`src/rtl/inject_scheduler_pkg.sv`:
```
// Shared widths, payload types and state encoding for the node injection scheduler.
package inject_scheduler_pkg;

  localparam int unsigned FLIT_CHILD_WIDTH = 85;
  localparam int unsigned VALID_BIT_POS    = 81;
  localparam int unsigned NEW_COMM_WIDTH   = 61;
  localparam int unsigned lg_numprocs      = 4;
  localparam int unsigned DstWidth         = lg_numprocs;
  localparam int unsigned CommTableWidth   = 53;
  localparam int unsigned ContextIdWidth   = 8;
  localparam int unsigned SETTLE_W         = 3;

  typedef logic [FLIT_CHILD_WIDTH-1:0] flit_t;

  localparam flit_t FLIT_VALID_MASK = FLIT_CHILD_WIDTH'(1) << VALID_BIT_POS;

  // Comm-table install word as seen on the node newcomm input.
  typedef struct packed {
    logic [CommTableWidth-1:0] comm_table;
    logic [ContextIdWidth-1:0] context_id;
  } newcomm_t;

  typedef enum logic [1:0] {
    ST_RUN    = 2'd0,
    ST_DRAIN  = 2'd1,
    ST_CONFIG = 2'd2,
    ST_SETTLE = 2'd3
  } state_t;

endpackage

```
`src/rtl/inject_scheduler_if.sv`:
```
// Requester, node-injection and comm-install signals of the injection scheduler.
interface inject_scheduler_if #(
  parameter int unsigned NUM_REQ = 4
);
  import inject_scheduler_pkg::*;

  logic [NUM_REQ-1:0]                  req_valid;
  logic [NUM_REQ*FLIT_CHILD_WIDTH-1:0] req_flit;
  logic [NUM_REQ-1:0]                  req_ready;
  flit_t                               inject_flit;
  logic                                credit_return;
  logic                                cfg_valid;
  newcomm_t                            cfg_data;
  logic                                cfg_ready;
  newcomm_t                            newcomm_out;
  logic                                busy;
  logic                                credit_err;

  modport master (
    output req_valid, req_flit, credit_return, cfg_valid, cfg_data,
    input  req_ready, inject_flit, cfg_ready, newcomm_out, busy, credit_err
  );

  modport slave (
    input  req_valid, req_flit, credit_return, cfg_valid, cfg_data,
    output req_ready, inject_flit, cfg_ready, newcomm_out, busy, credit_err
  );

endinterface

```
`src/rtl/inject_scheduler_rr_arbiter.sv`:
```
// Round-robin arbiter: first requester at or after ptr wins, wrapping modulo NUM_REQ.
module rr_arbiter #(
  parameter int unsigned NUM_REQ = 4
) (
  input  logic [NUM_REQ-1:0]         req,
  input  logic [$clog2(NUM_REQ)-1:0] ptr,
  input  logic                       en,
  output logic [NUM_REQ-1:0]         grant,
  output logic [$clog2(NUM_REQ)-1:0] winner
);

  localparam int unsigned PTR_W = $clog2(NUM_REQ);

  logic        found;
  logic [31:0] idx;

  always_comb begin
    found  = 1'b0;
    winner = '0;
    idx    = '0;
    for (int k = 0; k < NUM_REQ; k++) begin
      idx = (32'(ptr) + 32'(k)) % NUM_REQ;
      if (!found && req[PTR_W'(idx)]) begin
        found  = 1'b1;
        winner = PTR_W'(idx);
      end
    end
  end

  assign grant = (en && found) ? (NUM_REQ'(1) << winner) : '0;

endmodule

```
`src/rtl/inject_scheduler.sv`:
```
// Shares one node injection port among NUM_REQ requesters with credit flow control,
// and quiesces/drains injection around each comm-table install.
module inject_scheduler
  import inject_scheduler_pkg::*;
#(
  parameter int unsigned NUM_REQ    = 4,
  parameter int unsigned CREDITS    = 4,
  parameter int unsigned CFG_SETTLE = 2
) (
  input logic               clk,
  input logic               rst,
  inject_scheduler_if.slave bus
);

  localparam int unsigned PTR_W = $clog2(NUM_REQ);
  localparam int unsigned CNT_W = $clog2(CREDITS + 1);
  localparam logic [CNT_W-1:0] CREDITS_MAX = CNT_W'(CREDITS);

  state_t                state;
  logic [PTR_W-1:0]      ptr;
  logic [PTR_W-1:0]      winner;
  logic [NUM_REQ-1:0]    grant;
  logic                  grant_en;
  logic                  grant_any;
  logic [CNT_W-1:0]      credits;
  logic [SETTLE_W-1:0]   settle;
  flit_t                 flits [NUM_REQ];
  flit_t                 inject_q;
  newcomm_t              newcomm_q;
  logic                  cfg_ready_q;
  logic                  busy_q;
  logic                  credit_err_q;

  for (genvar g = 0; g < NUM_REQ; g++) begin : g_unpack
    assign flits[g] = bus.req_flit[g*FLIT_CHILD_WIDTH +: FLIT_CHILD_WIDTH];
  end

  // A pending install beats any same-cycle request; reset forces ready low.
  assign grant_en = !rst && (state == ST_RUN) && !bus.cfg_valid && (credits != '0);

  rr_arbiter #(.NUM_REQ(NUM_REQ)) u_arb (
    .req    (bus.req_valid),
    .ptr    (ptr),
    .en     (grant_en),
    .grant  (grant),
    .winner (winner)
  );

  assign grant_any = |grant;

  always_ff @(posedge clk or posedge rst) begin
    if (rst) begin
      state        <= ST_RUN;
      ptr          <= '0;
      credits      <= CREDITS_MAX;
      settle       <= '0;
      inject_q     <= '0;
      newcomm_q    <= '0;
      cfg_ready_q  <= 1'b0;
      busy_q       <= 1'b0;
      credit_err_q <= 1'b0;
    end else begin
      inject_q    <= grant_any ? (flits[winner] | FLIT_VALID_MASK) : '0;
      cfg_ready_q <= 1'b0;

      if (grant_any) begin
        ptr <= (winner == PTR_W'(NUM_REQ - 1)) ? '0 : winner + PTR_W'(1);
      end

      // Grant and return in the same cycle cancel out.
      case ({grant_any, bus.credit_return})
        2'b10: credits <= credits - CNT_W'(1);
        2'b01: begin
          if (credits == CREDITS_MAX) credit_err_q <= 1'b1;
          else                        credits      <= credits + CNT_W'(1);
        end
        default: ;
      endcase

      case (state)
        ST_RUN: begin
          if (bus.cfg_valid) begin
            state  <= ST_DRAIN;
            busy_q <= 1'b1;
          end
        end
        ST_DRAIN: begin
          if (credits == CREDITS_MAX) begin
            state       <= ST_CONFIG;
            cfg_ready_q <= 1'b1;
          end
        end
        ST_CONFIG: begin
          newcomm_q <= bus.cfg_data;
          if (CFG_SETTLE == 0) begin
            state  <= ST_RUN;
            busy_q <= 1'b0;
          end else begin
            state  <= ST_SETTLE;
            settle <= SETTLE_W'(CFG_SETTLE);
          end
        end
        ST_SETTLE: begin
          settle <= settle - SETTLE_W'(1);
          if (settle <= SETTLE_W'(1)) begin
            state  <= ST_RUN;
            busy_q <= 1'b0;
          end
        end
        default: state <= ST_RUN;
      endcase
    end
  end

  assign bus.req_ready   = grant;
  assign bus.inject_flit = inject_q;
  assign bus.cfg_ready   = cfg_ready_q;
  assign bus.newcomm_out = newcomm_q;
  assign bus.busy        = busy_q;
  assign bus.credit_err  = credit_err_q;

endmodule

```
`src/flat_wrapper.sv`:
```
// flat-port wrapper written by rule: the top's interface ports become plain ports
module inject_scheduler_flat import inject_scheduler_pkg::*;
#(
  parameter int unsigned NUM_REQ    = 4,
  parameter int unsigned CREDITS    = 4,
  parameter int unsigned CFG_SETTLE = 2
)
  (clk, rst, bus_req_valid, bus_req_flit, bus_credit_return, bus_cfg_valid, bus_cfg_data, bus_req_ready, bus_inject_flit, bus_cfg_ready, bus_newcomm_out, bus_busy, bus_credit_err);
  inject_scheduler_if #(.NUM_REQ(NUM_REQ)) bus_i ();
  input logic clk;
  input logic rst;
  input wire logic [$bits(bus_i.req_valid)-1:0] bus_req_valid;
  input wire logic [$bits(bus_i.req_flit)-1:0] bus_req_flit;
  input wire logic [$bits(bus_i.credit_return)-1:0] bus_credit_return;
  input wire logic [$bits(bus_i.cfg_valid)-1:0] bus_cfg_valid;
  input wire logic [$bits(bus_i.cfg_data)-1:0] bus_cfg_data;
  output wire logic [$bits(bus_i.req_ready)-1:0] bus_req_ready;
  output wire logic [$bits(bus_i.inject_flit)-1:0] bus_inject_flit;
  output wire logic [$bits(bus_i.cfg_ready)-1:0] bus_cfg_ready;
  output wire logic [$bits(bus_i.newcomm_out)-1:0] bus_newcomm_out;
  output wire logic [$bits(bus_i.busy)-1:0] bus_busy;
  output wire logic [$bits(bus_i.credit_err)-1:0] bus_credit_err;
  assign bus_i.req_valid = bus_req_valid;
  assign bus_i.req_flit = bus_req_flit;
  assign bus_i.credit_return = bus_credit_return;
  assign bus_i.cfg_valid = bus_cfg_valid;
  assign bus_i.cfg_data = bus_cfg_data;
  assign bus_req_ready = bus_i.req_ready;
  assign bus_inject_flit = bus_i.inject_flit;
  assign bus_cfg_ready = bus_i.cfg_ready;
  assign bus_newcomm_out = bus_i.newcomm_out;
  assign bus_busy = bus_i.busy;
  assign bus_credit_err = bus_i.credit_err;
  inject_scheduler #(.NUM_REQ(NUM_REQ), .CREDITS(CREDITS), .CFG_SETTLE(CFG_SETTLE)) u_core (.clk(clk), .rst(rst), .bus(bus_i));
endmodule
```
`config.mk`:
```
export PLATFORM = asap7
export DESIGN_NAME = inject_scheduler_flat
export DESIGN_NICKNAME = d
export VERILOG_FILES = /design/src/rtl/inject_scheduler_pkg.sv /design/src/rtl/inject_scheduler_if.sv /design/src/rtl/inject_scheduler_rr_arbiter.sv /design/src/rtl/inject_scheduler.sv /design/src/flat_wrapper.sv
export SDC_FILE = /design/constraint.sdc
export NUM_CORES = 1
export LEC_CHECK = 0
export BUFFER_PORTS_ARGS = -buffer_cell BUFx2_ASAP7_75t_R
export CAP_MARGIN = 40
export CORE_AREA = 1 1 25.1 18.1
export CORNER = BC
export DETAILED_ROUTE_END_ITERATION = 10
export DIE_AREA = 0 0 26.1 19.1
export PLACE_DENSITY_LB_ADDON = 0.2
export SLEW_MARGIN = 10
export SYNTH_ARGS = -nofsm -noshare
export SYNTH_HDL_FRONTEND = slang
export SYNTH_SLANG_ARGS = --single-unit
export TNS_END_PERCENT = 1
```
`constraint.sdc`:
```
# times in ps, capacitances in fF
create_clock -name clk -period 930 [get_ports clk]
set_input_delay 46.5 -clock clk [delete_from_list [all_inputs] [get_ports clk]]
set_output_delay 46.5 -clock clk [all_outputs]
set_load 1 [all_outputs]
```
======== Word-level counts from Yosys, hierarchy flattened ========
Index checks and enable logic that the tools add are counted.
storage, ports and cells
  bits in registers ....................... 159
  input bits .............................. 409
  output and inout port bits .............. 153
  word-level logic and storage cells ...... 92
cells by class
  shifts and indexed selects .............. 1
  reduce and logical (&&, ||, !) cells .... 22
  magnitude comparators ................... 6
  multiplexer cells ....................... 34
  equal/unequal tests ..................... 11
  bitwise operators ....................... 1
  $add $sub $neg .......................... 7
operator list
  kind                 number
  $mux 85              3
  $bmux 85 s2          1
  $mux 2               8
  $lt 2x3->1 const B   4
  $mux 1               12
  $pmux 3 s2           2
  $bmux 1 s2           4
  $eq 2x2->1 const B   4
  $pmux 2 s4           1
  $logic_and 1x1->1    7
  $reduce_and 3->1     2
  $reduce_bool 2->1    3
  $sub 3x1->3 const B  2
  $logic_not 1->1      5
  $add 2x1->2 const B  2
  $add 2x2->2 const B  2
  $eq 2x1->1 const B   2
  $mux 4               1
  $ne 2x1->1 const B   2
  $ne 2x2->1 const B   2
  $reduce_and 2->1     2
  $reduce_or 4->1      1
  $shl 1x2->4 const A  1
  $add 3x1->3 const B  1
  8 further kinds      8

======== Longest topological paths before layout ========
Gate-level depths: netlist of run 1.
  word-level depth ........................ 18
  mapped depth ............................ 9
  gate-level depth less buffers ........... 6

======== Hierarchy ========
A second synthesis of run 1 with hierarchy kept.
second synthesis, totals
  cells, all modules ...................... 1181
  area total of the unflattened synthesis .. 142.272 µm²
modules (own cells, without submodules)
  module            times used  seq. area each (µm²)  cells an instance  area an instance (µm²)
  inject_scheduler  1           60.274                1158               140.012
  rr_arbiter        1           0.000                 23                 2.260

======== Least setup slack after synthesis of run 1 ========
Ideal clock, no wire load.
  kind .................................... input port to flip-flop
  from .................................... input port rst
  to ...................................... register u_core.inject_q[67] (netlist: u_core.bus.inject_flit[67])
  arrival time ............................ 559.2 ps
  buffers on the path ..................... 2
  stages on the path ...................... 8
  path slack .............................. 365.6 ps
  setup time .............................. 5.3 ps
  data required time ...................... 924.7 ps
  path through ............................ INVx1 > AND5x2 > NAND2x2 > INVx6 > AND2x4 > BUFx6f > BUFx6f > AO22x2
on the way
  cells in the longest elaborated chain, start to end .. 8
ends and longest elaborated chain
  element                         line                               RTL
  from (decl)                     flat_wrapper.sv:11                 input logic rst;
  $logic_not 1->1                 inject_scheduler.sv:39             assign grant_en = !rst && (state == ST_RUN) && !bus.cfg_valid && (credits != '0);
  $logic_and 1x1->1 (3 in a row)  inject_scheduler.sv:39
  $logic_and 1x1->1               inject_scheduler_rr_arbiter.sv:30  assign grant = (en && found) ? (NUM_REQ'(1) << winner) : '0;
  $mux 4                          inject_scheduler_rr_arbiter.sv:30
  $reduce_or 4->1                 inject_scheduler.sv:49             assign grant_any = |grant;
  via u_core.grant_any            inject_scheduler.sv:24             logic grant_any;
  $mux 85                         inject_scheduler.sv:63             inject_q <= grant_any ? (flits[winner] | FLIT_VALID_MASK) : '0;
  to (signal assigned)            inject_scheduler.sv:63
  to (decl)                       inject_scheduler.sv:28             flit_t inject_q;
The timed path passes the listed nets, and every way through them passes these cells.
A chain may end at the register's enable or synchronous reset.

======== Worst setup path in the final report of run 1 ========
  from .................................... register u_core.ptr[0]
  to ...................................... output port bus_req_ready[2]
on the way
  cells in the longest elaborated chain, start to end .. 14
  elaborated cells between the ends (all ways) .. 28
  classes of those cells .................. add/sub: 3; shift: 1; mux: 17; reduce/logical: 7
ends and longest elaborated chain
  element                                               line                               RTL
  from (decl)                                           inject_scheduler.sv:20             logic [PTR_W-1:0] ptr;
  from (signal assigned)                                inject_scheduler.sv:67             ptr <= (winner == PTR_W'(NUM_REQ - 1)) ? '0 : winner + PTR_W'(1);
  branches (longest 13 deep; another with $add 2x1->2)  --
  $mux 4 *                                              inject_scheduler_rr_arbiter.sv:30
  to (decl)                                             flat_wrapper.sv:17                 output wire logic [$bits(bus_i.req_ready)-1:0] bus_req_ready;
Every way passes the cells marked *. The select of a mux whose other input is x is not followed.

==> run summary, run 1 <==
Result of the run = completed
Critical Path Source Type = register
Total DRC errors in the routed layout = 0
Worst Reg2Reg Path Length in Cells = 8
Number of unique standard cell types used by synthesis = 30
Cell types with the highest counts after synthesis = 239 x AO21x1, 171 x OA211x2, 163 x INVx1
Detail Route Antenna Nets = 0
Power density normalized to cell area = 6920 mW/mm^2
Final cell utilization of the core = 0.488
Number of post-CTS setup repair buffers = 0
Average via count per standard cell = 7.14
#FFs+latches synth = 159
Prevailing post-synth register cell = DFFASRHQNx1
Die width = 26.1 um
TritonCTS clock tree = done
Summed negative setup slack over all endpoints = 0 ps
Initial DRT Pass Iterations = 4
Least-Margin Pin Slew = 186 ps
R2r setup slk = 539 ps
Number of I/O pins = 562
Core area = 409 um^2
Net Sw Frac = 0.358
HP Class = input pin to register
Top cell type's share of synthesized area = 0.428
Number of cells produced by synthesis = 1043
Proportion of register bits with asynchronous set or reset after synthesis = 1.00
GRT Total Usage = 0.114
Final weighted congestion in routability-driven placement = 0.598
Sequential cell area fraction in the yosys report = 0.428
Static leakage = 0.0997 uW
Worst-case clock skew = 4.00 ps
Total wire length = 4810 um
Filler Cells Inserted = 2250
Maximum number of pins on one net before global-route repair = 73
Max-cap violations = 0
Number of buffers created by CTS = 17
Fraction of the mapped netlist area in simple logic gates = 0.0237
Number of buffers added to fix hold violations after cts = 61
Share of total power in sequential cells = 0.249
Switching power = 493 uW
Xor-xnor portion of the synthesized cell area = 0.00341
Post-route clock period utilization = 0.431
Combinational share of power = 0.517
Number of global-route vias before repair = 12600
Worst-path clk slew = 14 ps
Cell type with the highest aggregate area in the netlist = DFFASRHQNx1
Skew-Pair Late Insertion Delay = 60 ps
Endpoint of the worst register-to-register path = u_core.bus.inject_flit[35]$_DFF_PP0_
Proportion of layout cells with a drive suffix above 1 = 0.550
Routed len/inst = 2.56 um
Maximum level of the CTS H-tree = 4
Compound-gate portion of the synthesized area = 0.429
Final min period = 401 ps
Sink of the worst hold path = u_core.bus.inject_flit[27]$_DFF_PP0_
Vertical die dimension = 19.1 um
Max-slew violation count = 0
Total of warnings raised by yosys = 1
Routed vias = 13400
Clock sink count = 159
Mean area per synthesized cell = 0.135 um^2
Area growth from synthesis to layout = 41.4%
Floorplan die area = 499 um^2
Cell area after synthesis = 141 um^2
Max Freq = 2.50 GHz
Wire length of the first global-routing pass = 7090 um
Type of the worst setup path = register to output pin
Total count of hold-check failures in the final report = 0
WL M3 = 2040 um
Hold wc startpoint = bus_req_flit[27]
Nature of the critical path endpoint = output pin
Cell row count = 63
Final setup vio count = 0
Peak VDD IR = 3.14 mV
Area share of fa/ha/maj cells after synthesis = 0
M4 Wirelength = 740 um
Routed length on M2 = 1520 um
Overflow after GRT = 0
Max Fanout on Critical Path = 45
Cell types with the largest area share after synthesis = DFFASRHQNx1 43%, AO21x1 15%, OA211x2 14%
Resized Gates After CTS = 0
RSZ-0062 raised after global routing = false
Final Net Count = 2153
Final antenna diode count = 0
Maximum clock insertion buffer count = 2
Detailed Route Iter0 Violations = 318
Post-DP HPWL = 3550 um
Clk pwr share = 0.233
Starting Density = 0.345
Most used standard cell by instance count after synthesis = AO21x1
Data arrival at the endpoint of the critical path = 354 ps
R2R Path Start = u_core.ptr[0]$_DFFE_PP0P_
Master cell of the clock root buffer = BUFx8
Main combinational cell family by area after synthesis = compound AO/OA/AOI/OAI gates
Slew headroom = 0.417
Pint = 885 uW
Data required time of the critical path = 884 ps
Quantity of I/O buffers inserted on ports = 557
Hold Crit Depth = 3
-- state kept, by name (all words and copies together) (netlist names) --
signal,count
u_core.bus.newcomm_out,61
u_core.settle,3
u_core.bus.busy,1
u_core.ptr,2
u_core.bus.credit_err,1
u_core.bus.cfg_ready,1
u_core.state,2
u_core.credits,3
u_core.bus.inject_flit,85
-- logic make-up (layout without fill, tap and decap cells) --
group	count (synthesis)	count (layout)
compound gates	570	570
xor+xnor	3	3
buf+inv	277	833
flops	159	159
other cells	1	159
simple gates	33	33
-- routing by layer --
layer,global-route usage,up-vias,part of all wire
M3,0.201,1104,0.42
M6,0,0,0
M1,-,4950,-
M2,0.224,6974,0.32
M5,0.0735,2,0.11
M7,0,-,0
M4,0.0737,414,0.15
-- layout by cell type, fill, tap and decap left out, types with 11 or more instances in the layout --
cell type    netlist  routed
INVx1            163     162
OA211x2          171     171
AO22x2            40      40
DFFASRHQNx1      159     159
TIEHIx1            1     159
OA21x2            66      66
BUFx16f            0      22
AO21x1           239     239
BUFx2             93     619
BUFx3             10      11
AO22x1            44      44
-- critical path: stages (launching register included) --
cell	delay, ps
DFFASRHQNx1	53
NAND2x1	11
OA211x2	57
OAI21x1	79
BUFx12f	28
AND3x1	21
BUFx2	15
-- how the worst max path moves through the flow --
stage	startpoint	to	slack (ps)
3_3_place_gp	bus_req_valid[3]	u_core.bus.inject_flit[12]$_DFF_PP0_	461
3_5_place_dp	bus_req_valid[0]	u_core.bus.inject_flit[12]$_DFF_PP0_	565
6_report	u_core.ptr[0]$_DFFE_PP0P_	bus_req_ready[2]	529
4_1_cts	u_core.ptr[0]$_DFFE_PP0P_	bus_req_ready[2]	542
5_1_grt	u_core.ptr[0]$_DFFE_PP0P_	bus_req_ready[2]	524
2_1_floorplan	rst	u_core.bus.inject_flit[67]$_DFF_PP0_	366
-- power groups by stage --
stage | clock (uW) | combinational (uW) | sequential [uW]
after global routing | 335 | 745 | 347
after CTS | 326 | 709 | 344
final | 322 | 713 | 344
after floorplan | 0 | 570 | 344
after global placement | 0 | 690 | 348
after detailed placement | 0 | 701 | 349
-- layout make-up --
type,count,area (um^2),share of cell area
Clock inverter,13,2.87,0.0144
Tap cell,126,3.67,0.0184
Sequential cell,159,60.3,0.302
Clock buffer,19,5.72,0.0287
Inverter,164,7.28,0.0365
Multi-Input combinational cell,606,64.3,0.322
Tie cell,159,6.95,0.0349
Timing Repair Buffer,637,48.3,0.242
-- metrics by stage --
stage / setup WS [ps] / hold slack, ps / std cells / area [um^2] / total power [uW]
2_1_floorplan: 366 / 35.8 / 1201 / 148 / 914
3_3_place_gp: 461 / 37.2 / 1782 / 184 / 1040
3_5_place_dp: 565 / 37.2 / 1788 / 186 / 1050
4_1_cts: 542 / 3.93 / 1881 / 199 / 1380
5_1_grt: 524 / 3.65 / 1883 / 199 / 1430
6_report: 529 / 6.57 / 1883 / 199 / 1380
Note: power is estimated with default switching activity, not from simulation.
==> run 2, diff against run 1 <==
==> constraint.sdc (replaced) <==
# times in ps, capacitances in fF
create_clock -name clk -period 411 [get_ports clk]
set_input_delay 20.55 -clock clk [delete_from_list [all_inputs] [get_ports clk]]
set_output_delay 20.55 -clock clk [all_outputs]
set_load 1 [all_outputs]
==> run 2 against run 1 <==
Against the previous run: global-route usage grew 0.57 points; non-clock buffer count grew 461; hold slack lost 4.4 ps; critical path type is now register to register; critical endpoint is now u_core.bus.inject_flit[16]$_DFF_PP0_.
==> run summary, run 2 (synthesis results as in run 1) <==
Sequential cell area = 60.3 um^2
Floorplan die area = 499 um^2
Number of I/O pins = 562
Final min period = 310 ps
Number of global-route vias before repair = 14400
Summed negative setup slack over all endpoints = 0 ps
Pint = 2170 uW
RSZ-0062 raised after global routing = false
R2r setup slk = 101 ps
Resized Gates After CTS = 0
Number of placed instances, taps included = 1789
Routed vias = 15700
Core area = 409 um^2
Peak VDD IR = 6.89 mV
Starting Density = 0.345
Average via count per standard cell = 6.72
Most used cells in the layout excluding fill and tap cells = 1078 x BUFx2, 239 x AO21x1, 171 x OA211x2
Final cell utilization of the core = 0.571
Detail Route Antenna Nets = 0
Clock sink count = 159
Total wire length = 5230 um
Routed len/inst = 2.23 um
Cell row count = 63
Maximum number of pins on one net before global-route repair = 116
Clk pwr share = 0.218
Overflow after GRT = 0
Switching power = 1220 uW
Max-slew violation count = 0
Number of buffers created by CTS = 17
Final setup vio count = 0
Master cell of the clock root buffer = BUFx8
Wire length of the first global-routing pass = 7550 um
Maximum level of the CTS H-tree = 4
Worst hold margin = 2.20 ps
Total count of hold-check failures in the final report = 0
Most common cell after layout, fill and taps aside = BUFx2
Least-Margin Pin Slew = 183 ps
Max-cap violations = 0
Post-DP HPWL = 3570 um
Result of the run = completed
Total DRC errors in the routed layout = 0
Combinational share of power = 0.554
Post-placement cell area = 186 um^2
Post-route design area = 234 um^2
Proportion of layout cells with a drive suffix above 1 = 0.643
Worst-path clk slew = 11 ps
Final antenna diode count = 0
Type of the worst setup path = register to register
Data required time of the critical path = 467 ps
Nature of the critical path endpoint = register
GRT Total Usage = 0.120
Number of post-CTS setup repair buffers = 0
Vertical die dimension = 19.1 um
HP Class = input pin to register
Number of buffers added to fix hold violations after cts = 365
Net Sw Frac = 0.360
Max Freq = 3.23 GHz
Skew-Pair Late Insertion Delay = 61 ps
Power density normalized to cell area = 14500 mW/mm^2
Quantity of I/O buffers inserted on ports = 557
Post-route clock period utilization = 0.754
Flip-flop count of the largest register after layout = 85
Final weighted congestion in routability-driven placement = 0.596
Number of cells in the finished layout apart from fillers = 2344
Maximum clock insertion buffer count = 2
Slew headroom = 0.427
Initial DRT Pass Iterations = 4
Area growth from synthesis to layout = 65.7%
Final Net Count = 2614
Max Fanout on Critical Path = 56
Filler Cells Inserted = 2282
Data arrival at the endpoint of the critical path = 366 ps
Critical Path Source Type = register
TritonCTS clock tree = done
Die width = 26.1 um
Static leakage = 0.122 uW
Area of combinational cells with multiple inputs = 64.3 um^2
Worst-case clock skew = 5.74 ps
Detailed Route Iter0 Violations = 455
Share of total power in sequential cells = 0.229
run 2: changes by cell type in the layout (fill, tap and decap cells not counted), moves of 2 or more:
cell	before	now
BUFx2	619	1078
BUFx6f	0	3
CKINVDCx10	0	2
CKINVDCx6p67	3	5
INVx3	3	1
INVx4	1	3
INVx5	3	1
run 2: path summary, 6_finish.rpt:
kind	from	endpoint	cells after the start
worst min register to register	u_core.bus.credit_err$_DFFE_PP0P_	u_core.bus.credit_err$_DFFE_PP0P_	1
min in group asynchronous	rst	u_core.bus.newcomm_out[40]$_DFFE_PP0P_	5
worst max register to register	u_core.ptr[0]$_DFFE_PP0P_	u_core.bus.inject_flit[16]$_DFF_PP0_	8
worst max-delay path	u_core.ptr[0]$_DFFE_PP0P_	u_core.bus.inject_flit[16]$_DFF_PP0_	8
max in group asynchronous	rst	u_core.bus.inject_flit[64]$_DFF_PP0_	5
worst min-delay path	bus_req_flit[7]	u_core.bus.inject_flit[7]$_DFF_PP0_	4
run 2: routing by layer:
metal / GRT usage / vias to the layer above / routed length [um]
M1: - / 5872 / -
M2: 0.235 / 8128 / 1610
M3: 0.229 / 1340 / 2430
M4: 0.0620 / 403 / 729
M5: 0.0694 / 0 / 460
M6: 0 / 0 / 0
M7: 0 / - / 0
run 2: through the flow:
step,setup slack (ps),total power [uW]
after floorplan,60.6,2070
after global placement,119,2350
after detailed placement,114,2380
after CTS,93.9,3320
after global routing,88.2,3490
final,101,3390
run 2: cell type report:
type | instances | area share
clock inverters | 15 | 0.0175
flip-flops and latches | 159 | 0.258
repair buffers | 1098 | 0.350
inverters | 164 | 0.0312
tie cells | 159 | 0.0298
multi-input cells | 606 | 0.275
well taps | 126 | 0.0157
clock buffers | 17 | 0.0227
run 2: power by group through the flow:
stage / clock network [uW] / logic (uW) / registers (uW)
finish: 738 / 1870 / 774
global route: 766 / 1950 / 781
CTS: 746 / 1800 / 775
detailed placement: 0 / 1590 / 785
global placement: 0 / 1570 / 783
floorplan: 0 / 1290 / 776
run 2: critical path, stage by stage (launching register included):
cell and delay, ps:
DFFASRHQNx1 53, NAND2x1 18, AO21x1 17, BUFx3 31, OAI21x1 61, BUFx3 48, AO21x1 26, AO22x1 19
BUFx2 14
==> run 3, diff against run 2 <==
--- a/config.mk
+++ b/config.mk
@@ -5,12 +5,13 @@
 export SDC_FILE = /design/constraint.sdc
 export NUM_CORES = 1
 export LEC_CHECK = 0
+export ABC_AREA = 1
 export BUFFER_PORTS_ARGS = -buffer_cell BUFx2_ASAP7_75t_R
 export CAP_MARGIN = 40
-export CORE_AREA = 1 1 25.1 18.1
+export CORE_AREA = 1 1 26.9 19.4
 export CORNER = BC
 export DETAILED_ROUTE_END_ITERATION = 10
-export DIE_AREA = 0 0 26.1 19.1
+export DIE_AREA = 0 0 27.9 20.4
 export PLACE_DENSITY_LB_ADDON = 0.2
 export SLEW_MARGIN = 10
 export SYNTH_ARGS = -nofsm -noshare
==> constraint.sdc (replaced) <==
# times in ps, capacitances in fF
create_clock -name clk -period 270 [get_ports clk]
set_input_delay 13.5 -clock clk [delete_from_list [all_inputs] [get_ports clk]]
set_output_delay 13.5 -clock clk [all_outputs]
set_load 1 [all_outputs]
==> run 3 against run 2 <==
Against the previous run: the run now ends with negative setup slack unresolved; clock power rose by 52%; critical path depth is 4 higher; clock skew down 1.5 ps; critical endpoint is now bus_req_ready[3]; highest routed layer is now M7.
==> run summary, run 3 <==
Number of I/O pins = 562
Worst Reg2Reg Path Length in Cells = 16
Wire length of the first global-routing pass = 8360 um
Least-Margin Pin Slew = 254 ps
Power density normalized to cell area = 27500 mW/mm^2
Routed vias = 19600
Endpoint of the worst setup timing path = bus_req_ready[3]
Clock sink count = 159
Slew headroom = 0.205
Area growth from synthesis to layout = 84.1%
#FFs+latches synth = 159
Vertical die dimension = 20.4 um
Cell row count = 67
Core area = 468 um^2
Flip-flop count of the largest register after layout = 85
Peak VDD IR = 16.4 mV
RSZ-0062 raised after global routing = true
Result of the run = complete, but fails checks
Type of the worst setup path = register to output pin
Data required time of the critical path = 257 ps
Most common cell after layout, fill and taps aside = BUFx2
TritonCTS clock tree = done
Final Net Count = 3505
Sequential cell area fraction in the yosys report = 0.372
Proportion of layout cells with a drive suffix above 1 = 0.575
Critical Path Source Type = register
Final min period = 305 ps
Final setup vio count = 74
Cell types with the largest area share after synthesis = DFFASRHQNx1 37%, OAI21x1 13%, INVx1 9.0%
Detail Route Antenna Nets = 0
Skew-Pair Late Insertion Delay = 61 ps
Most used cells in the layout excluding fill and tap cells = 1509 x BUFx2, 330 x INVx1, 182 x OAI21x1
Post-DP HPWL = 4080 um
Post-route clock period utilization = 1.13
Max Fanout on Critical Path = 4
Routed len/inst = 1.96 um
Total DRC errors in the routed layout = 0
Average via count per standard cell = 5.98
Summed negative setup slack over all endpoints = -1293 ps
GRT Total Usage = 0.117
Number of unique standard cell types used by synthesis = 22
Cell types with the highest counts after synthesis = 332 x INVx1, 182 x OAI21x1, 159 x DFFASRHQNx1
Max-cap violations = 0
R2r setup slk = -24 ps
Worst-case clock skew = 4.28 ps
Detailed Route Iter0 Violations = 287
Number of cells produced by synthesis = 1399
Starting Density = 0.347
Prevailing post-synth register cell = DFFASRHQNx1
Most used standard cell by instance count after synthesis = INVx1
Crit. Startpoint = u_core.ptr[0]$_DFFE_PP0P_
Endpoint of the worst register-to-register path = u_core.bus.inject_flit[19]$_DFF_PP0_
Cell area after synthesis = 162 um^2
Initial DRT Pass Iterations = 4
Overflow after GRT = 0
Filler Cells Inserted = 2234
Number of global-route vias before repair = 16700
M4 Wirelength = 786 um
Maximum clock insertion buffer count = 2
Total of warnings raised by yosys = 1
Maximum number of pins on one net before global-route repair = 80
Data arrival at the endpoint of the critical path = 291 ps
Cell type with the highest aggregate area in the netlist = DFFASRHQNx1
Top cell type's share of synthesized area = 0.372
Master cell of the clock root buffer = BUFx8
Final weighted congestion in routability-driven placement = 0.602
Total wire length = 6420 um
WL M3 = 3210 um
Die width = 27.9 um
Number of buffers created by CTS = 17
Final cell utilization of the core = 0.638
R2R Path Start = u_core.ptr[0]$_DFFE_PP0P_
HP Class = input pin to register
Max-slew violation count = 0
Proportion of register bits with asynchronous set or reset after synthesis = 1.00
Floorplan die area = 569 um^2
Final antenna diode count = 0
Crit path setup slack, layout = -34.8 ps
Violations in the final reports = negative setup slack
Total count of hold-check failures in the final report = 0
Maximum level of the CTS H-tree = 4
Static leakage = 0.165 uW
Worst-path clk slew = 12 ps
Nature of the critical path endpoint = output pin
Routed length on M2 = 1880 um
Quantity of I/O buffers inserted on ports = 557
Mean area per synthesized cell = 0.116 um^2
Max Freq = 3.28 GHz
==> run 3: cell types whose count changed in the layout (fill, tap and decap cells not counted), moves of 113 or more <==
cell     before   now
AND3x1        6   119
AO21x1      239    69
BUFx2      1078  1509
INVx1       162   330
NOR2x1        4   136
OA211x2     171     0
OAI21x1       3   182
==> run 3: what timing repair did <==
action,CTS,global route
endpoints found under the hold margin,265,85
setup endpoints to repair,77,88
pin swaps,10,2
setup buffers,18,6
hold buffers,464,489
gates resized for setup,26,6
gates cloned,1,0
==> run 3: power breakdown <==
part / internal (uW) / switching [uW]
combinational: 2660 / 3200
clock: 671 / 447
sequential: 1130 / 108
total: 4460 / 3750
==> run 3: how the worst min path moves through the flow <==
stage	from	endpoint	slack [ps]	cells after the start
after CTS	bus_req_flit[24]	u_core.bus.inject_flit[24]$_DFF_PP0_	-27	4
after global placement	rst	u_core.bus.newcomm_out[30]$_DFFE_PP0P_	19	2
after detailed placement	rst	u_core.bus.newcomm_out[30]$_DFFE_PP0P_	19	2
final	bus_req_flit[241]	u_core.bus.inject_flit[71]$_DFF_PP0_	0.9	6
after floorplan	bus_cfg_valid	u_core.bus.busy$_DFFE_PP0P_	16	1
after global routing	bus_req_flit[180]	u_core.bus.inject_flit[10]$_DFF_PP0_	-0.5	6
==> run 3: layout make-up <==
type	instances	area (um^2)	share of cell area
Timing Repair Buffer	1612	123	0.411
Multi-Input combinational cell	814	80.6	0.270
Sequential cell	159	60.3	0.202
Inverter	333	14.7	0.0493
Tie cell	159	6.95	0.0233
Clock buffer	22	6.09	0.0204
Tap cell	168	4.90	0.0164
Clock inverter	10	2.11	0.00708
==> run 3: layer usage <==
metal | share of wire | vias up | global-route usage
M1 | - | 7479 | -
M2 | 0.29 | 10100 | 0.238
M3 | 0.50 | 1576 | 0.229
M4 | 0.12 | 459 | 0.0509
M5 | 0.084 | 4 | 0.0563
M6 | 0 | 2 | 0
M7 | 0.00031 | - | 0
==> run 3: logic make-up after synthesis <==
group                     share of synthesized area
DFF                                           0.372
and+or+nand+nor                               0.254
buffers and inverters                         0.135
AOI/OAI and AO/OA                             0.232
xor gates and xnor gates                    0.00692
other                                      0.000270
==> run 3: critical path, cell delays in order (launching register included) <==
cell	delay, ps
DFFASRHQNx1	47
BUFx6f	18
BUFx3	14
AND2x2	15
NOR2x1	9
NAND2x1	14
OAI21x1	18
NOR3x1	20
NOR2x2	20
BUFx6f	18
NOR2x2	8
AND2x4	15
BUFx6f	11
==> run 3: stage by stage <==
stage / worst slack (ps) / std cells / hold slack (ps) / power (uW) / area [um^2]
after floorplan: 4.33 / 1557 / 16.4 / 5230 / 169
after global placement: -1.97 / 2267 / 19.4 / 6320 / 217
after detailed placement: -3.80 / 2267 / 19.5 / 6340 / 217
after CTS: -38.1 / 2782 / -26.6 / 7930 / 262
after global routing: -44.0 / 3277 / -0.533 / 8480 / 299
final: -34.8 / 3277 / 0.902 / 8210 / 299
